**config.mk**
```make
export PLATFORM = asap7
export DESIGN_NAME = reg_window_ctrl
export DESIGN_NICKNAME = d
export VERILOG_FILES = /design/src/rtl/reg_window_ctrl.sv
export SDC_FILE = /design/constraint.sdc
export NUM_CORES = 1
export LEC_CHECK = 0
export BUFFER_PORTS_ARGS = -buffer_cell BUFx2_ASAP7_75t_R
export CORE_MARGIN = 0.5
export CORE_UTILIZATION = 53
export CORNER = BC
export CTS_BUF_LIST = BUFx16f_ASAP7_75t_R
export CTS_CLUSTER_DIAMETER = 30
export CTS_CLUSTER_SIZE = 8
export DETAILED_ROUTE_END_ITERATION = 10
export PLACE_DENSITY = 0.84
export SLEW_MARGIN = 20
export SYNTH_ARGS = -nofsm -noshare
export SYNTH_HDL_FRONTEND = slang
export SYNTH_SLANG_ARGS = --single-unit
```
**constraint.sdc**
```tcl
# times in ps, capacitances in fF
create_clock -name clk -period 300 [get_ports clk]
set_input_delay 60 -clock clk [delete_from_list [all_inputs] [get_ports clk]]
set_output_delay 60 -clock clk [all_outputs]
set_load 2 [all_outputs]
```
**src/rtl/reg_window_ctrl.sv**
```systemverilog
// reg_window_ctrl: multicycle fetch/decode/execute sequencer for the 16-bit windowed-register datapath.
// Build option ILLEGAL_TRAP_EN: opcodes C/D/E trap to HALT and raise a sticky illegal_op flag.
module reg_window_ctrl #(
  parameter int                ADDR_W   = 12,
  parameter logic [ADDR_W-1:0] RESET_PC = '0
) (
  input  logic              clk,
  input  logic              rst,
  output logic              mem_req,
  output logic              mem_we,
  output logic [ADDR_W-1:0] mem_addr,
  output logic [15:0]       mem_wdata,
  input  logic [15:0]       mem_rdata,
  input  logic              mem_ack,
  output logic [1:0]        rf_ri,
  output logic [1:0]        rf_rj,
  output logic [1:0]        rf_wnd,
  output logic              rf_set_window,
  output logic              rf_we,
  output logic [1:0]        rf_wsel,
  input  logic [15:0]       rf_data_i,
  input  logic [15:0]       rf_data_j,
  output logic [1:0]        alu_op,
  output logic [15:0]       imm_out,
  output logic [15:0]       ld_data,
  output logic [ADDR_W-1:0] pc,
  output logic              halted,
  output logic              illegal_op
);

  localparam logic [2:0] S_INIT   = 3'd0;
  localparam logic [2:0] S_FETCH  = 3'd1;
  localparam logic [2:0] S_DECODE = 3'd2;
  localparam logic [2:0] S_EXEC   = 3'd3;
  localparam logic [2:0] S_MEM    = 3'd4;
  localparam logic [2:0] S_WB     = 3'd5;
  localparam logic [2:0] S_HALT   = 3'd6;

  localparam logic [3:0] OP_ADD   = 4'h1;
  localparam logic [3:0] OP_SUB   = 4'h2;
  localparam logic [3:0] OP_AND   = 4'h3;
  localparam logic [3:0] OP_OR    = 4'h4;
  localparam logic [3:0] OP_MOV   = 4'h5;
  localparam logic [3:0] OP_LDI   = 4'h6;
  localparam logic [3:0] OP_LOAD  = 4'h7;
  localparam logic [3:0] OP_STORE = 4'h8;
  localparam logic [3:0] OP_WIN   = 4'h9;
  localparam logic [3:0] OP_JMP   = 4'hA;
  localparam logic [3:0] OP_BZ    = 4'hB;
  localparam logic [3:0] OP_HALT  = 4'hF;

  logic [2:0]        r_state;
  logic [15:0]       r_ir;
  logic [ADDR_W-1:0] r_pc;
  logic [1:0]        r_window;
  logic [15:0]       r_ld_data;
  logic [3:0]        w_op;
  logic              w_trap;
  logic              w_win_exec;
  logic [ADDR_W-1:0] w_jmp_pc;
  logic [ADDR_W-1:0] w_bz_pc;

  assign w_op     = r_ir[15:12];
  assign imm_out  = {{8{r_ir[7]}}, r_ir[7:0]};
  assign w_jmp_pc = ADDR_W'(r_ir[11:0]);
  assign w_bz_pc  = r_pc + ADDR_W'($signed(imm_out));

`ifdef ILLEGAL_TRAP_EN
  logic w_illegal;
  logic r_illegal;

  assign w_illegal = (w_op == 4'hC) || (w_op == 4'hD) || (w_op == 4'hE);
  assign w_trap    = w_illegal;

  always_ff @(posedge clk or posedge rst) begin
    if (rst) begin
      r_illegal <= 1'b0;
    end else if ((r_state == S_EXEC) && w_illegal) begin
      r_illegal <= 1'b1;
    end
  end

  assign illegal_op = r_illegal;
`else
  assign w_trap     = 1'b0;
  assign illegal_op = 1'b0;
`endif

  always_ff @(posedge clk or posedge rst) begin
    if (rst) begin
      r_state   <= S_INIT;
      r_pc      <= RESET_PC;
      r_ir      <= '0;
      r_window  <= '0;
      r_ld_data <= '0;
    end else begin
      case (r_state)
        S_INIT:   r_state <= S_FETCH;
        S_FETCH: begin
          if (mem_ack) begin
            r_ir    <= mem_rdata;
            r_pc    <= r_pc + ADDR_W'(1);
            r_state <= S_DECODE;
          end
        end
        S_DECODE: r_state <= S_EXEC;
        S_EXEC: begin
          case (w_op)
            OP_ADD, OP_SUB, OP_AND, OP_OR, OP_MOV, OP_LDI: r_state <= S_WB;
            OP_LOAD, OP_STORE: r_state <= S_MEM;
            OP_WIN: begin
              r_window <= r_ir[1:0];
              r_state  <= S_FETCH;
            end
            OP_JMP: begin
              r_pc    <= w_jmp_pc;
              r_state <= S_FETCH;
            end
            OP_BZ: begin
              if (rf_data_i == 16'h0000) r_pc <= w_bz_pc;
              r_state <= S_FETCH;
            end
            OP_HALT: r_state <= S_HALT;
            default: r_state <= w_trap ? S_HALT : S_FETCH;
          endcase
        end
        S_MEM: begin
          if (mem_ack) begin
            if (w_op == OP_LOAD) begin
              r_ld_data <= mem_rdata;
              r_state   <= S_WB;
            end else begin
              r_state <= S_FETCH;
            end
          end
        end
        S_WB:    r_state <= S_FETCH;
        S_HALT:  r_state <= S_HALT;
        default: r_state <= S_INIT;
      endcase
    end
  end

  assign mem_req   = (r_state == S_FETCH) || (r_state == S_MEM);
  assign mem_we    = (r_state == S_MEM) && (w_op == OP_STORE);
  assign mem_addr  = (r_state == S_MEM) ? ADDR_W'(rf_data_j) : r_pc;
  assign mem_wdata = rf_data_i;

  assign rf_ri = r_ir[11:10];
  assign rf_rj = r_ir[9:8];
  assign rf_we = (r_state == S_WB);

  // The new window is presented alongside its load strobe so the register file captures it in EXEC.
  assign w_win_exec    = (r_state == S_EXEC) && (w_op == OP_WIN);
  assign rf_set_window = ((r_state == S_INIT) && !rst) || w_win_exec;
  assign rf_wnd        = w_win_exec ? r_ir[1:0] : r_window;

  always_comb begin
    rf_wsel = 2'b00;
    alu_op  = 2'b00;
    case (w_op)
      OP_SUB:  alu_op  = 2'b01;
      OP_AND:  alu_op  = 2'b10;
      OP_OR:   alu_op  = 2'b11;
      OP_LDI:  rf_wsel = 2'b01;
      OP_LOAD: rf_wsel = 2'b10;
      OP_MOV:  rf_wsel = 2'b11;
      default: ;
    endcase
  end

  assign ld_data = r_ld_data;
  assign pc      = r_pc;
  assign halted  = (r_state == S_HALT);

endmodule

```
# Word-level counts from Yosys, hierarchy flattened
# Index checks and enable logic that the tools add are counted.
# word_totals
register_bits,49
latch_bits,0
ram_bits,0
mem_bits_ro,0
out_inout_bits,88
elab_cells,59
memories,0
# op_classes
add_sub_neg,2
mul,0
n_div,0
order_cmp,0
eq_ne,22
shift,0
muxes,13
n_bitwise,0
n_reduce_logical,17
# op_table
cell,n
case mux 12 bit (2 select lines),2
two-way mux 12 bit,3
"equality test 4 bit, second input constant",5
case mux 3 bit (6 select lines),1
"equality test 4 x 3 -> 1 bit, second input constant",4
zero test 16 bit,1
"adder 12 x 1 -> 12 bit, second input constant",1
adder 12 bit,1
case mux 2 bit (3 select lines),2
"equality test 3 bit, second input constant",3
two-way mux 3 bit,3
case mux 3 bit (3 select lines),1
"equality test 4 x 2 -> 1 bit, second input constant",2
"equality test 3 x 2 -> 1 bit, second input constant",2
AND reduction 2 bit,3
OR reduction 6 bit,1
"equality test 4 x 1 -> 1 bit, second input constant",1
"inequality test 2 bit, second input constant",2
AND reduction 4 bit,1
OR reduction 2 bit,2
"equality test 3 x 1 -> 1 bit, second input constant",1
logical AND 1 bit,3
zero test 3 bit,1
"inequality test 3 x 1 -> 1 bit, second input constant",1
other kinds (6),7

# Longest topological paths before layout
# Gate-level depths: netlist (run 1).
# logic_depth
depth_word,4
depth_mapped,9
depth_no_buf,8

# Worst setup path before layout (run 1)
# No wires, ideal clock.
# synth_path
path_kind,register to register
start,reg r_pc[1] (netlist: pc[1])
end,reg r_pc[8] (netlist: pc[8])
setup_time_ps,14.8
arrival_ps,228.8
path_slack_ps,56.5
path_stages_with_launch,9
path_buffers,0
cell_sequence,DFFASRHQNx1 -> INVx1 -> FAx1 -> MAJx2 -> OA211x2 -> OR3x1 -> AND4x1 -> AOI211x1 -> OA211x2
# synth_via
elab_chain_len,4
word_cells_on_any_way,6
cone_classes,add/sub: 2; mux: 4
# synth_rtl
element,line,rtl
start: declaration,54,logic [ADDR_W-1:0] r_pc;
start signal: assignment,102,r_pc <= r_pc + ADDR_W'(1);
start signal: assignment,116,r_pc <= w_jmp_pc;
start signal: assignment,120,if (rf_data_i == 16'h0000) r_pc <= w_bz_pc;
adder 12 bit,66,assign w_bz_pc = r_pc + ADDR_W'($signed(imm_out));
two-way mux 12 bit,120,
case mux 12 bit (2 select lines),108,case (w_op)
case mux 12 bit (2 select lines) (*),97,case (r_state)
# Every way passes the cells marked *; elsewhere a longest branch is shown, timed or not. The select of a mux whose other input is x is not followed.
# A chain may end at the register's enable or synchronous reset.

# Worst setup path in the final report (run 1)
# layout_path
start,reg r_state[2]
end,out rf_wnd[0]
# layout_via
elab_chain_len,3
# layout_rtl
element,line,rtl
start: declaration,52,logic [2:0] r_state;
start signal: assignment,124,default: r_state <= w_trap ? S_HALT : S_FETCH;
equality test 3 x 2 -> 1 bit,154,assign w_win_exec = (r_state == S_EXEC) && (w_op == OP_WIN);
logical AND 1 bit,154,
two-way mux 2 bit,156,assign rf_wnd = w_win_exec ? r_ir[1:0] : r_window;
end: declaration,17,"output logic [1:0] rf_wnd,"
# Every way passes these cells.

==> results of run 1 <==
## Yosys cell counts, types with 5 or more instances
cell type	count
BUFx2	66
INVx1	50
DFFASRHQNx1	49
NAND2x1	49
OA21x2	49
AO21x1	27
AND2x2	24
OR3x1	20
AND3x1	18
XNOR2x2	11
NOR2x1	10
OR4x1	9
XOR2x2	8
AOI21x1	7
OR2x2	7
AO221x1	6
OA211x2	5
OA31x2	5
## per-layer routing
layer,track usage,vias up,routed length [µm]
M1,-,1728,-
M2,0.255,2489,432
M3,0.232,354,624
M4,0.0349,65,151
M5,0.0252,0,35
M6,0,0,0
M7,0,-,0
## worst register-to-register path: cells and delay by family (launching register included)
kind	cells	stage delay, ps
and+or+nand+nor	3	120
AOI/OAI and AO/OA	1	18
DFF	1	60
buffers and inverters	2	56
## cell usage in the layout, fill, tap and decap left out, types with 2 or more instances in the layout
| master | instances |
|---|---|
| NOR2x1 | 10 |
| AND2x2 | 24 |
| AO31x2 | 2 |
| XOR2x2 | 8 |
| OA31x2 | 5 |
| OAI21x1 | 4 |
| AO221x1 | 6 |
| INVx1 | 51 |
| AOI211x1 | 4 |
| OR5x1 | 4 |
| BUFx2 | 133 |
| NAND2x1 | 49 |
| AND4x1 | 4 |
| AO32x1 | 2 |
| OA21x2 | 49 |
| OR4x1 | 9 |
| XNOR2x2 | 11 |
| OR2x2 | 7 |
| TIEHIx1 | 49 |
| OA22x2 | 3 |
| MAJx2 | 4 |
| OAI22x1 | 2 |
| BUFx16f | 5 |
| AOI22x1 | 2 |
| OR3x1 | 20 |
| NOR3x1 | 4 |
| AND3x1 | 18 |
| DFFASRHQNx1 | 49 |
| OA211x2 | 5 |
| AO21x1 | 27 |
| AOI21x1 | 7 |
| BUFx3 | 8 |
## per-stage QoR
stage	total power, mW	setup slack (ps)	hold slack, ps
final	2.28	12.5	42.4
after global routing	2.34	4.18	41.0
after CTS	2.27	14.4	42.5
after detailed placement	2.01	40.4	45.9
after global placement	1.98	43.0	45.3
after floorplan	1.80	56.5	44.5
## final timing paths
check | depth (start not counted) | endpoint | slack [ps]
max in group asynchronous | 3 | r_ir[7]$_DFFE_PP0P_ | 172
setup / recovery | 6 | rf_wnd[0] | 13
hold / removal | 2 | r_ir[10]$_DFFE_PP0P_ | 42
setup reg to reg | 6 | ld_data[5]$_DFFE_PP0P_ | 32
hold reg to reg | 2 | r_window[1]$_DFFE_PP0P_ | 46
min in group asynchronous | 2 | r_state[0]$_DFFE_PP0P_ | 58
## where the power goes
part	total, mW	leakage (nW)	internal [mW]	switching (mW)
Sequential	0.594	6.00	0.408	0.186
Combinational	1.42	30.9	0.743	0.679
Clock	0.260	1.78	0.157	0.103
Total	2.28	38.7	1.31	0.968
## sequential cells by signal (all words and copies together), names as in the netlist
name,count
r_window,2
ld_data,16
r_ir,16
r_state,3
pc,12
## final cells by class
class	count	area, µm²	share of cell area
flip-flops and latches	49	18.6	0.267
inverters	51	2.25	0.0323
multi-input cells	296	31.9	0.459
well taps	76	2.22	0.0319
clock buffers	5	1.60	0.0231
repair buffers	142	10.5	0.152
tie cells	50	2.19	0.0315
clock inverters	3	0.219	0.00315
## cells by family (layout without fill, tap and decap cells)
family,after synthesis,after routing
xor+xnor,20,20
simple gates,150,150
fa+ha+maj,5,5
flops,49,49
buf+inv,119,201
other cells,2,50
compound gates,121,121
==> out/qor.csv, run 1 <==
stage,metric,value,unit
placement,GP Congestion,0.569,
logic_synthesis,adder-cell share of the synthesized area,0.0126,
route,First-pass DRT Iterations,4,
hold_path,Hold Crit Class,input port to register,
critical_path,CP max-delay cell,DFFASRHQNx1,
final_layout,P&R area growth vs syn,20.1,%
placement,Area after DPL,67.6,µm²
pwr,P_leak,38.7,nW
placement,hpwl dp,943,µm
cts,Worst-path clk slew,11,ps
critical_path,Reg-to-Reg Start,r_state[0]$_DFFE_PP0P_,
logic_synthesis,Yosys cell types,40,
route,initial DRC count,112,
logic_synthesis,simple-gate share of the synthesized area,0.239,
placement,placed cell count,664,
logic_synthesis,"top cells by area, synth","DFFASRHQNx1, OA21x2, BUFx2",
global_routing,number of global-route vias before repair,4240,
route,average wire per standard cell,1.85,µm
logic_synthesis,async set or reset register ratio after synthesis,1.00,
logic_synthesis,largest family of logic cells by synthesized area,compound AO/OA/AOI/OAI gates,
global_routing,total track usage,0.112,
final_layout,Finished Core Util,0.653,
sta,Clock Skew,2.37,ps
sta,part of the cycle the worst path needs,0.958,
critical_path,critical-path maximum fanout,8,
route,Routed WL,1240,µm
floorplanning,Die Wd,11.4,µm
cts,post_cts resized,0,
critical_path,Worst setup EP type,primary output,
final_layout,Layout Nets,647,
sta,crit path time final,287,ps
logic_synthesis,Synth Warn #,1,
route,DR DRC count,0,
cts,Hold Buf Count CTS,0,
final_layout,# diodes,0,
cts,Setup Buffers After CTS,0,
logic_synthesis,Synth top area share,0.321,
logic_synthesis,Compound-Gate Fraction of Synth Area,0.244,
logic_synthesis,fraction of synthesized cell area in xor and xnor cells,0.0557,
critical_path,Setup crit start kind,register,
placement,I/O Buffers,133,
cts,htree depth,2,
logic_synthesis,synthesized area,57.8,µm²
status,status,"finished, final reports clean",
sta,Slew Limit Fails,0,
global_routing,largest net degree at the start of global routing,34,
pwr,Power Density,32800,mW/mm²
floorplanning,Core Footprint,106,µm²
flow_run,max cap viols,0,
cts,CTS Buf Count,5,
logic_synthesis,Mean Syn Cell Area,0.124,µm²
cts,CTS root buf,BUFx16f,
final_layout,layout cell share with drive strength beyond 1,0.453,
critical_path,Worst Path Buf+Inv,2,
cts,Clock Latency Late Sink,32,ps
critical_path,worst setup path start,r_state[2]$_DFFE_PP0P_,
logic_synthesis,Synth area leader,DFFASRHQNx1,
sta,Max Clk Rate,3480,MHz
logic_synthesis,Syn Inst Count,466,
floorplanning,die area,131,µm²
sta,Final TNS setup,0,ps
critical_path,"slowest stage delay, CP",53,ps
final_layout,final instance area,69.5,µm²
logic_synthesis,Seq cells post-synth,49,
route,via count of the routed design,4636,
sta,RSZ-0062 raised after global routing,false,
critical_path,CP Class,register to primary output,
logic_synthesis,sequential share of the synthesized area,0.321,
sta,final setup violation count,0,
floorplanning,Core Rows,38,
final_layout,fill cell count,549,
cts,clk sink count,49,
route,DR vias/cell,6.90,
global_routing,first-pass GRT wire length,1970,µm
final_layout,Non-Filler Instances,672,
critical_path,family with the most delay on the worst path,simple AND/OR/NAND/NOR gates,
cts,CTS tree,done,
floorplanning,# IOs,139,
route,post-route ant nets,0,
pwr,Peak VDD IR,10500,µV
critical_path,"Arr. time, crit path",227,ps
floorplanning,die height,11.4,µm
sta,worst rel slew slack,0.616,
critical_path,critical-path cell list,"INVx1, OR3x1, OR4x1, NAND2x1, OA21x2, BUFx2",
cts,clk buf depth,2,
global_routing,GRT overflow,0,
sta,endpoints failing hold,0,
critical_path,"Data required, critical path",240,ps
sta,worst slew pin tran,123,ps
logic_synthesis,"Top FF cell, synth",DFFASRHQNx1,
hold_path,HP Start,mem_rdata[10],
floorplanning,Initial Utilization,0.544,
Note: power is estimated with default switching activity, not from simulation.
==> run 2: changes to the inputs <==
Settings changed: CORE_ASPECT_RATIO set to 0.75.
==> run 2 against run 1 <==
- fmax increased by 0.35%
- clock skew is 0.14 ps lower
- non-clock buffer count is 2 higher
- setup slack better by 1.0 ps
- critical path depth unchanged
- combinational power barely moved
- total power grew 0.15%
- critical endpoint unchanged
- largest power group unchanged
==> out/qor.csv, run 2 (synthesis results as in run 1) <==
stage,metric,value,unit
floorplanning,# IOs,139,
global_routing,first-pass GRT wire length,1950,µm
sta,endpoints failing hold,0,
final_layout,# diodes,0,
global_routing,total track usage,0.116,
placement,I/O Buffers,133,
final_layout,layout cell share with drive strength beyond 1,0.456,
global_routing,GRT overflow,0,
critical_path,CP Class,register to primary output,
route,post-route ant nets,0,
pwr,P_leak,38.8,nW
critical_path,Reg2Reg Depth,6,
critical_path,worst setup path start,r_state[2]$_DFFE_PP0P_,
critical_path,"Data required, critical path",240,ps
flow_run,max cap viols,0,
status,status,"finished, final reports clean",
cts,Hold Buf Count CTS,0,
hold_path,Hold Crit Class,input port to register,
sta,crit path time final,286,ps
critical_path,Reg-to-Reg Start,r_state[1]$_DFFE_PP0P_,
placement,hpwl dp,950,µm
route,initial DRC count,115,
floorplanning,die area,131,µm²
cts,clk buf depth,2,
pwr,Power Density,32900,mW/mm²
cts,post_cts resized,0,
floorplanning,Core Footprint,107,µm²
sta,worst slew pin tran,141,ps
cts,Setup Buffers After CTS,0,
final_layout,most frequent cells in the layout,"BUFx2, INVx1",
cts,Worst-path clk slew,10,ps
route,via count of the routed design,4680,
cts,CTS Buf Count,5,
sta,Final TNS setup,0,ps
cts,Clock Latency Late Sink,32,ps
final_layout,P&R area growth vs syn,19.8,%
global_routing,largest net degree at the start of global routing,34,
final_layout,Layout Nets,649,
route,average wire per standard cell,1.87,µm
critical_path,crit path capture,rf_wnd[0],
cts,clk sink count,49,
critical_path,Worst setup EP type,primary output,
placement,GP Congestion,0.626,
final_layout,"most common cell after layout, fill and taps aside",BUFx2,
cts,htree depth,2,
sta,Clock Skew,2.23,ps
route,Routed WL,1240,µm
sta,Fin Hold WS,43.2,ps
critical_path,RR Endpoint,ld_data[7]$_DFFE_PP0P_,
critical_path,critical-path maximum fanout,8,
floorplanning,die height,10.0,µm
pwr,post-route total power,2.28,mW
critical_path,R2R Setup Slk,34,ps
sta,worst rel slew slack,0.560,
sta,RSZ-0062 raised after global routing,false,
sta,final setup violation count,0,
pwr,Peak VDD IR,7740,µV
cts,CTS root buf,BUFx16f,
critical_path,"Arr. time, crit path",226,ps
route,DR vias/cell,7.06,
sta,Slew Limit Fails,0,
global_routing,number of global-route vias before repair,4248,
route,DR DRC count,0,
floorplanning,Initial Utilization,0.541,
floorplanning,Die Wd,13.1,µm
cts,CTS tree,done,
critical_path,Setup crit start kind,register,
sta,part of the cycle the worst path needs,0.955,
floorplanning,Core Rows,33,
sta,Max Clk Rate,3490,MHz
route,First-pass DRT Iterations,4,
-- run 2: cell count changes in the layout (fill, tap and decap cells not counted) --
cell   previous run  this run
INVx1            51        50
BUFx3             8        10
-- run 2: power breakdown --
part           switching, mW  internal, mW  total, mW
Sequential             0.181         0.408      0.590
Clock                  0.100         0.156      0.257
Combinational          0.684         0.749       1.43
Total                  0.966          1.31       2.28
-- run 2: worst min-delay path by stage --
stage | from | end | slack (ps) | cells past startpoint
global placement | r_window[1]$_DFFE_PP0P_ | r_window[1]$_DFFE_PP0P_ | 45 | 2
floorplan | pc[1]$_DFFE_PP0P_ | pc[1]$_DFFE_PP0P_ | 45 | 1
global route | mem_rdata[14] | ld_data[14]$_DFFE_PP0P_ | 42 | 2
detailed placement | r_window[0]$_DFFE_PP0P_ | r_window[0]$_DFFE_PP0P_ | 46 | 2
finish | mem_rdata[11] | ld_data[11]$_DFFE_PP0P_ | 43 | 2
CTS | mem_rdata[8] | r_ir[8]$_DFFE_PP0P_ | 43 | 2
-- run 2: layout make-up --
cell class | instances | area [µm²]
sequential | 49 | 18.6
timing repair buffer | 144 | 10.7
tap | 66 | 1.92
inverter | 51 | 2.25
multi-input combinational | 296 | 31.9
clock buffer | 5 | 1.60
tie | 50 | 2.19
fill | 555 | 37.5
clock inverter | 2 | 0.175
-- run 2: metal layers --
| metal | routed length (µm) | track usage |
|---|---|---|
| M4 | 184 | 0.0268 |
| M3 | 575 | 0.221 |
| M2 | 446 | 0.291 |
| M7 | 0 | 0 |
| M6 | 0 | 0 |
| M5 | 36 | 0.0269 |
-- run 2: critical path: stages, from the launching register on --
cell and delay [ps]:
DFFASRHQNx1 52, INVx1 26, OR3x1 29, OR4x1 40, NAND2x1 12, OA21x2 18, BUFx2 15
-- run 2: through the flow --
stage	cell area, µm²	setup WS (ps)	utilization	cells
2_1_floorplan	59.9	56.5	-	514
3_3_place_gp	67.5	43.0	0.632	656
3_5_place_dp	67.5	41.5	0.632	656
4_1_cts	69.3	16.2	0.649	663
5_1_grt	69.3	8.57	0.649	663
6_report	69.3	13.5	0.649	663
==> run 3: changes to the inputs <==
Settings changed: MAX_ROUTING_LAYER set to M5, REMOVE_ABC_BUFFERS set to 1.
==> run 3 against run 2 <==
- sequential share of layout area down 0.25 points
- via count down 1.6%
- critical endpoint is now rf_wnd[1]
- utilization up 0.61 points
==> out/qor.csv, run 3 (synthesis results as in run 1) <==
stage,metric,value,unit
global_routing,total track usage,0.154,
sta,RSZ-0062 raised after global routing,false,
floorplanning,Initial Utilization,0.541,
final_layout,fill cell count,549,
sta,part of the cycle the worst path needs,0.973,
cts,Worst-path clk slew,11,ps
cts,htree depth,2,
floorplanning,die height,10.0,µm
route,initial DRC count,102,
critical_path,Worst setup EP type,primary output,
placement,I/O Buffers,133,
cts,Hold Buf Count CTS,0,
final_layout,most frequent cells in the layout,"BUFx2, INVx1",
floorplanning,# IOs,139,
route,Routed WL,1260,µm
route,post-route ant nets,0,
cts,Setup Buffers After CTS,0,
sta,worst rel slew slack,0.544,
final_layout,Layout Nets,649,
critical_path,worst setup path start,r_state[2]$_DFFE_PP0P_,
cts,Clock Latency Late Sink,33,ps
floorplanning,Core Footprint,107,µm²
sta,Max Clk Rate,3430,MHz
route,DR DRC count,0,
critical_path,Reg2Reg Depth,6,
final_layout,Finished Core Util,0.655,
global_routing,GRT overflow,0,
cts,clk sink count,49,
critical_path,Reg-to-Reg Start,r_ir[12]$_DFFE_PP0P_,
global_routing,first-pass GRT wire length,1980,µm
cts,CTS Buf Count,5,
critical_path,"Arr. time, crit path",232,ps
global_routing,number of global-route vias before repair,4187,
placement,Area after DPL,67.6,µm²
cts,CTS tree,done,
sta,Fin Hold WS,42.3,ps
route,DR vias/cell,6.93,
critical_path,critical-path maximum fanout,8,
sta,setup slack after layout,8.24,ps
sta,crit path time final,292,ps
pwr,Peak VDD IR,8100,µV
critical_path,crit path capture,rf_wnd[1],
final_layout,final instance area,70.0,µm²
sta,final setup violation count,0,
final_layout,# diodes,0,
global_routing,largest net degree at the start of global routing,34,
sta,Clock Skew,2.71,ps
cts,CTS root buf,BUFx16f,
route,via count of the routed design,4604,
critical_path,Setup crit start kind,register,
pwr,P_leak,39.2,nW
critical_path,R2R Setup Slk,37,ps
flow_run,max cap viols,0,
floorplanning,die area,131,µm²
route,average wire per standard cell,1.90,µm
cts,post_cts resized,0,
placement,GP Congestion,0.643,
sta,endpoints failing hold,0,
sta,Slew Limit Fails,0,
floorplanning,Die Wd,13.1,µm
hold_path,Hold Crit Class,input port to register,
sta,worst slew pin tran,146,ps
final_layout,"most common cell after layout, fill and taps aside",BUFx2,
cts,clk buf depth,2,
critical_path,RR Endpoint,pc[9]$_DFFE_PP0P_,
final_layout,P&R area growth vs syn,21.0,%
floorplanning,Core Rows,33,
critical_path,"Data required, critical path",240,ps
placement,Place WS,41.3,ps
pwr,Power Density,32700,mW/mm²
status,status,"finished, final reports clean",
placement,hpwl dp,961,µm
critical_path,CP Class,register to primary output,
sta,Final TNS setup,0,ps
final_layout,layout cell share with drive strength beyond 1,0.457,
route,First-pass DRT Iterations,4,
## run 3: worst min-delay path by stage
stage          slack, ps               startpoint  cells after the start                       to
2_1_floorplan         45        pc[1]$_DFFE_PP0P_                      1        pc[1]$_DFFE_PP0P_
3_3_place_gp          46  r_window[0]$_DFFE_PP0P_                      2  r_window[0]$_DFFE_PP0P_
3_5_place_dp          46  r_window[0]$_DFFE_PP0P_                      2  r_window[0]$_DFFE_PP0P_
4_1_cts               41             mem_rdata[1]                      2      r_ir[1]$_DFFE_PP0P_
5_1_grt               40             mem_rdata[8]                      2   ld_data[8]$_DFFE_PP0P_
6_report              42             mem_rdata[0]                      2   ld_data[0]$_DFFE_PP0P_
## run 3: where the power goes
part / leakage (nW) / total, mW / switching, mW / internal, mW
registers: 6.00 / 0.588 / 0.180 / 0.408
clock network: 1.92 / 0.275 / 0.113 / 0.162
logic: 31.3 / 1.43 / 0.682 / 0.745
total: 39.2 / 2.29 / 0.975 / 1.31
## run 3: cell type report
type	instances	area (µm²)	share of cell area
multi-input combinational	296	31.9	0.456
tap	66	1.92	0.0275
timing repair buffer	144	10.8	0.154
clock inverter	3	0.773	0.0110
clock buffer	5	1.60	0.0229
sequential	49	18.6	0.266
inverter	51	2.25	0.0321
tie	50	2.19	0.0313
## run 3: worst max-delay path: stages (launching register included)
cell and delay, ps:
DFFASRHQNx1 53, INVx1 27, OR3x1 29, OR4x1 42
NAND2x1 13, OA21x2 18, BUFx2 16
## run 3: layer usage
metal,vias to the layer above,wire length [µm],track usage
M1,1732,-,-
M2,2412,442,0.289
M3,371,580,0.225
M4,89,176,0.0346
M5,0,63,0.0335
M6,0,0,-
M7,-,0,-
## run 3: stage by stage
| stage | instances | total power, mW |
|---|---|---|
| CTS | 664 | 2.29 |
| global route | 664 | 2.36 |
| global placement | 656 | 1.99 |
| detailed placement | 656 | 2.01 |
| floorplan | 446 | 1.68 |
| finish | 664 | 2.29 |
